<file path="src/rtl/fifo_arb_pkg.sv">
// fifo_arb_pkg: shared state type and width helpers for the FIFO write-port arbiter
package fifo_arb_pkg;

  typedef enum logic {
    IDLE  = 1'b0,
    GRANT = 1'b1
  } arb_state_t;

  // Requester index width; never narrower than one bit
  function automatic int id_w(input int n);
    return (n > 2) ? $clog2(n) : 1;
  endfunction

  // Width able to hold a beat count of 0..max_burst
  function automatic int cnt_w(input int max_burst);
    return (max_burst > 1) ? $clog2(max_burst + 1) : 1;
  endfunction

endpackage

</file>
<file path="src/rtl/fifo_rr_arbiter_rr_pick.sv">
// rr_pick: combinational round-robin search starting just after ptr, ptr itself lowest priority
module rr_pick
  import fifo_arb_pkg::*;
#(
  parameter int NUM_REQ = 4,
  parameter int ID_W    = id_w(NUM_REQ)
) (
  input  logic [NUM_REQ-1:0] req,
  input  logic [ID_W-1:0]    ptr,
  output logic               hit,
  output logic [ID_W-1:0]    idx
);

  // Wrapped segment (0..ptr) first, then the segment after ptr overrides it; lowest index wins in each
  always_comb begin
    hit = 1'b0;
    idx = '0;
    for (int i = NUM_REQ - 1; i >= 0; i--) begin
      if (req[i] && (ID_W'(i) <= ptr)) begin
        hit = 1'b1;
        idx = ID_W'(i);
      end
    end
    for (int i = NUM_REQ - 1; i >= 0; i--) begin
      if (req[i] && (ID_W'(i) > ptr)) begin
        hit = 1'b1;
        idx = ID_W'(i);
      end
    end
  end

endmodule

</file>
<file path="src/rtl/fifo_rr_arbiter.sv">
// fifo_rr_arbiter: packet-granular round-robin sharing of one FIFO write port; FIFO_ARB_BURST_LIMIT_EN caps beats per grant at MAX_BURST
module fifo_rr_arbiter
  import fifo_arb_pkg::*;
#(
  parameter int  NUM_REQ    = 4,
  parameter int  DATA_WIDTH = 8,
  parameter int  MAX_BURST  = 4,
  localparam int ID_W       = id_w(NUM_REQ)
) (
  input  logic                          clk,
  input  logic                          rst_n,
  input  logic [NUM_REQ-1:0]            req_valid,
  input  logic [NUM_REQ-1:0]            req_last,
  input  logic [NUM_REQ*DATA_WIDTH-1:0] req_data,
  output logic [NUM_REQ-1:0]            req_ready,
  output logic                          fifo_wr_en,
  output logic [DATA_WIDTH-1:0]         fifo_wr_data,
  input  logic                          fifo_wr_full,
  output logic [ID_W-1:0]               grant_id,
  output logic                          busy
);

  arb_state_t            r_state, w_state_nxt;
  logic [ID_W-1:0]       r_grant_id, r_last_ptr, w_pick_idx;
  logic                  w_pick_hit, w_load, w_release, w_burst_done;
  logic                  w_own_valid, w_own_last;
  logic [DATA_WIDTH-1:0] w_own_data;

  if (NUM_REQ < 2 || NUM_REQ > 16) begin : g_bad_num_req
    $error("fifo_rr_arbiter: NUM_REQ must be 2..16");
  end
  if (MAX_BURST < 1 || MAX_BURST > 255) begin : g_bad_max_burst
    $error("fifo_rr_arbiter: MAX_BURST must be 1..255");
  end

  // One picker serves both the IDLE grant and the release-time re-pick; last_ptr equals the owner while granted
  rr_pick #(
    .NUM_REQ (NUM_REQ),
    .ID_W    (ID_W)
  ) u_pick (
    .req (req_valid),
    .ptr (r_last_ptr),
    .hit (w_pick_hit),
    .idx (w_pick_idx)
  );

`ifdef FIFO_ARB_BURST_LIMIT_EN
  localparam int CNT_W = cnt_w(MAX_BURST);
  logic [CNT_W-1:0] r_beat_cnt;
  assign w_burst_done = (r_beat_cnt == CNT_W'(MAX_BURST - 1));
  // Beats transferred under the current grant; restarts on every new grant or release
  always_ff @(posedge clk or negedge rst_n) begin
    if (!rst_n) r_beat_cnt <= '0;
    else if (w_load || w_release) r_beat_cnt <= '0;
    else if (fifo_wr_en) r_beat_cnt <= r_beat_cnt + 1'b1;
  end
`else
  assign w_burst_done = 1'b0;
`endif

  // Mux the owner's valid, last and data out of the requester vectors
  always_comb begin
    w_own_valid = 1'b0;
    w_own_last  = 1'b0;
    w_own_data  = '0;
    for (int i = 0; i < NUM_REQ; i++) begin
      if (ID_W'(i) == r_grant_id) begin
        w_own_valid = req_valid[i];
        w_own_last  = req_last[i];
        w_own_data  = req_data[i*DATA_WIDTH +: DATA_WIDTH];
      end
    end
  end

  // Next state and handshake; the write side sees full in the same cycle so it never writes while full
  always_comb begin
    w_state_nxt  = r_state;
    w_load       = 1'b0;
    w_release    = 1'b0;
    req_ready    = '0;
    fifo_wr_en   = 1'b0;
    fifo_wr_data = '0;
    if (r_state == IDLE) begin
      w_load      = w_pick_hit;
      w_state_nxt = w_pick_hit ? GRANT : IDLE;
    end else begin
      req_ready    = fifo_wr_full ? '0 : (NUM_REQ'(1) << r_grant_id);
      fifo_wr_en   = w_own_valid & ~fifo_wr_full;
      fifo_wr_data = w_own_data;
      w_release    = fifo_wr_en & (w_own_last | w_burst_done);
      w_load       = w_release & w_pick_hit;
      w_state_nxt  = (w_release && !w_pick_hit) ? IDLE : GRANT;
    end
  end

  // State, owner and round-robin pointer; the pointer reset value makes requester 0 win first
  always_ff @(posedge clk or negedge rst_n) begin
    if (!rst_n) begin
      r_state    <= IDLE;
      r_grant_id <= '0;
      r_last_ptr <= ID_W'(NUM_REQ - 1);
    end else begin
      r_state <= w_state_nxt;
      if (w_load) begin
        r_grant_id <= w_pick_idx;
        r_last_ptr <= w_pick_idx;
      end
    end
  end

  assign grant_id = r_grant_id;
  assign busy     = (r_state == GRANT);

endmodule

</file>
<file path="config.mk">
export PLATFORM = asap7
export DESIGN_NAME = fifo_rr_arbiter
export DESIGN_NICKNAME = d
export VERILOG_FILES = /design/src/rtl/fifo_arb_pkg.sv /design/src/rtl/fifo_rr_arbiter_rr_pick.sv /design/src/rtl/fifo_rr_arbiter.sv
export SDC_FILE = /design/constraint.sdc
export NUM_CORES = 1
export LEC_CHECK = 0
export ABC_AREA = 1
export BUFFER_PORTS_ARGS = -buffer_cell BUFx3_ASAP7_75t_R
export CAP_MARGIN = 0
export CORE_MARGIN = 1
export CORE_UTILIZATION = 30
export CORNER = WC
export CTS_CLUSTER_SIZE = 40
export DETAILED_ROUTE_END_ITERATION = 10
export PLACE_DENSITY_LB_ADDON = 0.2
export RECOVER_POWER = 50
export SYNTH_ARGS = -nofsm -noshare
export SYNTH_HDL_FRONTEND = slang
export SYNTH_SLANG_ARGS = --single-unit
</file>
<file path="constraint.sdc">
# times in ps, capacitances in fF
create_clock -name clk -period 520 [get_ports clk]
set_input_delay 26 -clock clk [delete_from_list [all_inputs] [get_ports clk]]
set_output_delay 26 -clock clk [all_outputs]
set_load 0.5 [all_outputs]
</file>
==> results of run 1 <==
## registers in the layout (all words and copies together) (netlist names)
register and cells:
grant_id 2, busy 1, r_last_ptr 2
## cell usage after synthesis
| library cell | count | area [sq um] |
|---|---|---|
| AND2x4 | 1 | 0.1458 |
| INVx2 | 2 | 0.1166 |
| INVx1 | 12 | 0.5249 |
| AND3x1 | 1 | 0.08748 |
| BUFx12f | 1 | 0.2624 |
| BUFx6f | 2 | 0.2916 |
| OAI21x1 | 11 | 1.283 |
| AOI21x1 | 2 | 0.2333 |
| NAND2x1 | 17 | 1.487 |
| TIEHIx1 | 1 | 0.04374 |
| BUFx3 | 1 | 0.08748 |
| AND2x2 | 5 | 0.4374 |
| AO22x1 | 16 | 2.100 |
| OR3x1 | 1 | 0.08748 |
| NOR2x2 | 2 | 0.2916 |
| NOR2x1 | 4 | 0.3499 |
| INVx6 | 1 | 0.1166 |
| NAND3x1 | 5 | 0.8019 |
| OA21x2 | 8 | 0.8165 |
| DFFASRHQNx1 | 5 | 1.895 |
## final cells by class
type / instances / area [sq um]
Clock buffer: 4 / 0.2916
Tap cell: 44 / 1.283
Timing Repair Buffer: 60 / 5.161
Fill cell: 219 / 18.71
Inverter: 15 / 0.7436
Tie cell: 5 / 0.2187
Sequential cell: 5 / 1.895
Multi-Input combinational cell: 73 / 7.946
## metrics by stage
step | setup slack [ps] | instances | area [sq um]
finish | 69.06 | 206 | 17.54
detailed placement | 80.42 | 200 | 17.35
global route | 44.57 | 206 | 17.54
global placement | 81.76 | 200 | 17.35
floorplan | 153.8 | 102 | 11.63
CTS | 58.65 | 206 | 17.79
## worst paths after layout
check / from / cells after the start / to
max in group asynchronous: rst_n / 3 / r_last_ptr[1]
max: grant_id[1] / 7 / r_last_ptr[1]
max reg2reg: grant_id[1] / 7 / r_last_ptr[1]
min reg2reg: r_last_ptr[1] / 1 / r_last_ptr[1]
min: rst_n / 3 / r_last_ptr[0]
min in group clk: req_valid[3] / 4 / busy
## metal layers
layer	routed length, um	global-route usage, %
M7	0	0
M6	0	0
M5	16	2.014
M4	32	1.858
M3	139	11.08
M2	132	14.15
## worst max-delay path, cell delays in order (launching register included)
cell and delay, ps:
DFFASRHQNx1 143, NOR2x1 84, NAND2x1 28, NAND2x1 28, OAI21x1 21, OAI21x1 51, NAND2x1 39, OAI21x1 18
## power groups by stage
| stage | combinational [W] | sequential [W] | clock [W] |
|---|---|---|---|
| floorplan | 0.0000770 | 0.0000162 | 0 |
| global placement | 0.0000935 | 0.0000238 | 0 |
| detailed placement | 0.0000939 | 0.0000239 | 0 |
| CTS | 0.0000943 | 0.0000238 | 0.00000955 |
| global route | 0.0000960 | 0.0000228 | 0.00000990 |
| finish | 0.0000908 | 0.0000223 | 0.00000944 |
## what timing repair did
item,4_1_cts,5_1_grt
hold buffers,2,0
hold endpoints to repair,5,0
resized for setup,0,0
## kinds of logic (layout without fill, tap and decap cells)
logic type             count (synthesis)  in the layout  share of synthesized area [%]
AO/OA/AOI/OAI                         37             37                          38.68
other                                  1              5                         0.3817
buffers and inverters                 19             79                          12.21
AND/OR/NAND/NOR                       36             36                          32.19
flip-flops                             5              5                          16.54
==> flow_metrics.env, run 1 <==
export IMPL_place_congestion=0.5372
export IMPL_grt_pass1_vias=1070
export IMPL_fp_row_count=22
export IMPL_seq_area_frac_synth_pct=16.54
export IMPL_p_leak_nw=191.2
export IMPL_routed_wl_um=321
export IMPL_die_area_sq_um=66.91
export IMPL_ir_drop_uv=1845
export IMPL_ant_nets=0
export IMPL_area_growth_pct=53.05
export IMPL_layout_common_cells="54 x BUFx3, 17 x NAND2x1, 16 x AO22x1, 13 x INVx1, 11 x OAI21x1"
export IMPL_drt_iter0_drc=4
export IMPL_drtPass1Iterations=2
export IMPL_synth_area_sq_um=11.46
export IMPL_htreeDepth=1
export IMPL_status="finished clean"
export IMPL_io_buffers=58
export IMPL_die_y_um=8.180
export IMPL_fin_crit_ps=450.9
export IMPL_finClkSkew_ps=2.509
export IMPL_grt_pass1_wl_um=507
export IMPL_initial_core_util_pct=31.62
export IMPL_clk_pin_slew_ps=18
export IMPL_fmax_mhz=2218
export IMPL_fin_hold_ws_ps=13.57
export IMPL_drive_gt1_share_pct=49.38
export IMPL_synth_area_per_cell_sq_um=0.1169
export IMPL_drc=0
export IMPL_rsz0062_at_grt="false"
export IMPL_cp_start_kind="flop"
export IMPL_core_sq_um=36.25
export IMPL_fin_util_pct=48.39
export IMPL_p_switching_w=0.00005170
export IMPL_synth_cell_type_count=20
export IMPL_cts_tree="done"
export IMPL_ys_seq_elements=5
export IMPL_num_vias=1117
export IMPL_total_power_w=0.0001226
export IMPL_routed_via_density=5.422
export IMPL_seqPwrFrac_pct=18.2
export IMPL_required_ps=536
export IMPL_die_width_um=8.180
export IMPL_switching_share_pct=42.17
export IMPL_syn_inst=98
export IMPL_max_clock_path_buffers=2
export IMPL_hold_path_class="in2async"
export IMPL_grt_use_total_pct=5.951
export IMPL_max_slew_margin_pct=56.18
export IMPL_grt_max_degree=12
export IMPL_postCtsSetupRepairBufs=0
export IMPL_critPathCaptureType="flop"
export IMPL_hold_violations=0
export IMPL_drv_cap=0
export IMPL_drv_slew=0
export IMPL_setup_violations=0
export IMPL_yosysWarnings=1
export IMPL_internal_power_w=0.00007070
export IMPL_pwr_share_comb_pct=74.1
export IMPL_layout_cells_most_common="BUFx3"
export IMPL_reg2reg_slack_ps=69
export IMPL_clk_latency_ps=51
export IMPL_io_pins=59
export IMPL_grt_ovfl_total=0
export IMPL_cp_arrival_ps=467
export IMPL_diodes=0
export IMPL_path_class="reg2reg"
export IMPL_period_share_pct=86.72
export IMPL_cts_root_buf="BUFx2"
export IMPL_tns_ps=0
export IMPL_final_nets=206
export IMPL_cts_buffers=3
export IMPL_worst_slew_pin_slew_ps=140.2
export IMPL_dp_hpwl_um=276
export IMPL_post_drt_wl_per_cell_um=1.558
export IMPL_p_clk_share_pct=7.7
export IMPL_cts_sinks=5
export IMPL_powerDensity_nw_per_um2=6989
export IMPL_worstPathMaxFanout=11
(Power assumes the default switching activity.)
==> inputs of run 2 (changes only) <==
--- a/config.mk
+++ b/config.mk
@@ -9,7 +9,7 @@
 export BUFFER_PORTS_ARGS = -buffer_cell BUFx3_ASAP7_75t_R
 export CAP_MARGIN = 0
 export CORE_MARGIN = 1
-export CORE_UTILIZATION = 30
+export CORE_UTILIZATION = 47
 export CORNER = WC
 export CTS_CLUSTER_SIZE = 40
 export DETAILED_ROUTE_END_ITERATION = 10
==> run 2 against run 1 <==
Die area shrank 28%; non-clock buffer count unchanged; count of clock-buffer cells in the layout unchanged; wire length fell by 4.7%; via count grew 0.63%; global-route usage grew 2.2 points; critical path depth unchanged; clock skew rose by 0.11 ps; fmax is 1.3% higher; power down 0.45%; final cell count shrank 4.9%; worst hold slack got worse by 1.5 ps; critical endpoint unchanged.
==> flow_metrics.env, run 2 (synthesis gave the netlist of run 1 again) <==
export IMPL_drive_gt1_share_pct=49.38
export IMPL_critPathTopFamily="simple AND/OR/NAND/NOR gates"
export IMPL_die_width_um=6.937
export IMPL_postCtsSetupRepairBufs=0
export IMPL_grt_pass1_wl_um=511
export IMPL_max_clock_path_buffers=2
export IMPL_setup_violations=0
export IMPL_cp_arrival_ps=461
export IMPL_layout_common_cells="54 x BUFx3, 17 x NAND2x1, 16 x AO22x1, 13 x INVx1, 11 x OAI21x1"
export IMPL_initial_core_util_pct=51.37
export IMPL_dp_hpwl_um=272.2
export IMPL_finClkSkew_ps=2.615
export IMPL_critical_path_slowest_cell="DFFASRHQNx1"
export IMPL_hold_violations=0
export IMPL_cp_cell_sequence="NOR2x1, NAND2x1, NAND2x1, OAI21x1, OAI21x1, NAND2x1, OAI21x1"
export IMPL_clk_latency_ps=52
export IMPL_area_growth_pct=50.51
export IMPL_routed_via_density=5.735
export IMPL_htreeDepth=1
export IMPL_place_congestion=0.4843
export IMPL_cpPeakStageDelay_ps=144
export IMPL_grt_pass1_vias=1103
export IMPL_path_class="reg2reg"
export IMPL_period_share_pct=85.60
export IMPL_drv_cap=0
export IMPL_tns_ps=0
export IMPL_critPathCaptureType="flop"
export IMPL_diodes=0
export IMPL_n_fill_cell=138
export IMPL_fin_util_pct=77.32
export IMPL_p_leak_nw=191.2
export IMPL_hold_path_class="in2async"
export IMPL_drtPass1Iterations=2
export IMPL_cp_start_kind="flop"
export IMPL_fmax_mhz=2247
export IMPL_worst_slew_pin_slew_ps=142.5
export IMPL_io_pins=59
export IMPL_crit_buf_inv=0
export IMPL_cts_tree="done"
export IMPL_fin_crit_ps=445.1
export IMPL_rsz0062_at_grt="false"
export IMPL_drv_slew=0
export IMPL_fin_hold_ws_ps=12.11
export IMPL_fp_row_count=17
export IMPL_status="finished clean"
export IMPL_layout_cells_most_common="BUFx3"
export IMPL_required_ps=536
export IMPL_die_y_um=6.937
export IMPL_max_slew_margin_pct=55.47
export IMPL_grt_max_degree=12
export IMPL_die_area_sq_um=48.12
export IMPL_core_sq_um=22.31
export IMPL_worstPathMaxFanout=11
export IMPL_cts_sinks=5
export IMPL_cts_root_buf="BUFx2"
export IMPL_drt_iter0_drc=21
export IMPL_ant_nets=0
export IMPL_post_cts_resized=0
export IMPL_ir_drop_uv=3437
export IMPL_setup_ws_ps=74.87
export IMPL_drc=0
export IMPL_cts_buffers=3
export IMPL_cts_hold_buf=2
export IMPL_grt_ovfl_total=0
export IMPL_clk_pin_slew_ps=18
export IMPL_powerDensity_nw_per_um2=7076
export IMPL_num_vias=1124
export IMPL_grt_use_total_pct=8.104
export IMPL_io_buffers=58
export IMPL_final_nets=206
export IMPL_routed_wl_um=306
export IMPL_post_drt_wl_per_cell_um=1.561
export IMPL_place_ws_ps=87.35
## run 2: cell counts in the layout (fill, tap and decap cells not counted)
No cell type changed its count.
## run 2: cell type report
| type | instances | area [sq um] | share of cell area, % |
|---|---|---|---|
| clock buffers | 4 | 0.2916 | 1.691 |
| inverters | 15 | 0.7436 | 4.311 |
| multi-input cells | 73 | 7.946 | 46.07 |
| flip-flops and latches | 5 | 1.895 | 10.99 |
| well taps | 34 | 0.9914 | 5.748 |
| tie cells | 5 | 0.2187 | 1.268 |
| repair buffers | 60 | 5.161 | 29.92 |
## run 2: metal layers
layer	global-route usage, %	vias up	share of wire [%]	routed length, um
M7	0	-	0	0
M6	0	0	0	0
M5	2.515	0	4.6	14
M4	2.719	24	12	37
M3	15.88	88	45	138
M2	18.30	555	38	116
M1	-	457	-	-
## run 2: report_power, final
group | internal [W] | total [W] | switching (W)
Combinational | 0.0000510 | 0.0000902 | 0.0000390
Sequential | 0.0000137 | 0.0000224 | 0.00000867
Clock | 0.00000599 | 0.00000950 | 0.00000351
Total | 0.0000707 | 0.000122 | 0.0000512
## run 2: worst paths after layout
path,startpoint,end,slack [ps],depth (start not counted)
max,grant_id[1],r_last_ptr[1],75,7
min,rst_n,r_last_ptr[0],12,3
max reg2reg,grant_id[1],r_last_ptr[1],75,7
min reg2reg,r_last_ptr[1],r_last_ptr[1],118,1
max in group asynchronous,rst_n,r_last_ptr[1],471,3
min in group clk,req_valid[3],busy,59,4
## run 2: stage by stage
stage,instances,instance area [sq um],total power [W]
2_1_floorplan,102,11.63,0.00009318
3_3_place_gp,190,17.06,0.0001163
3_5_place_dp,190,17.06,0.0001174
4_1_cts,196,17.50,0.0001269
5_1_grt,196,17.25,0.0001281
6_report,196,17.25,0.0001220
## run 2: tightest hold or removal path, delay by kind of cell
family,cells,cell delay (ps)
buf+inv,3,77
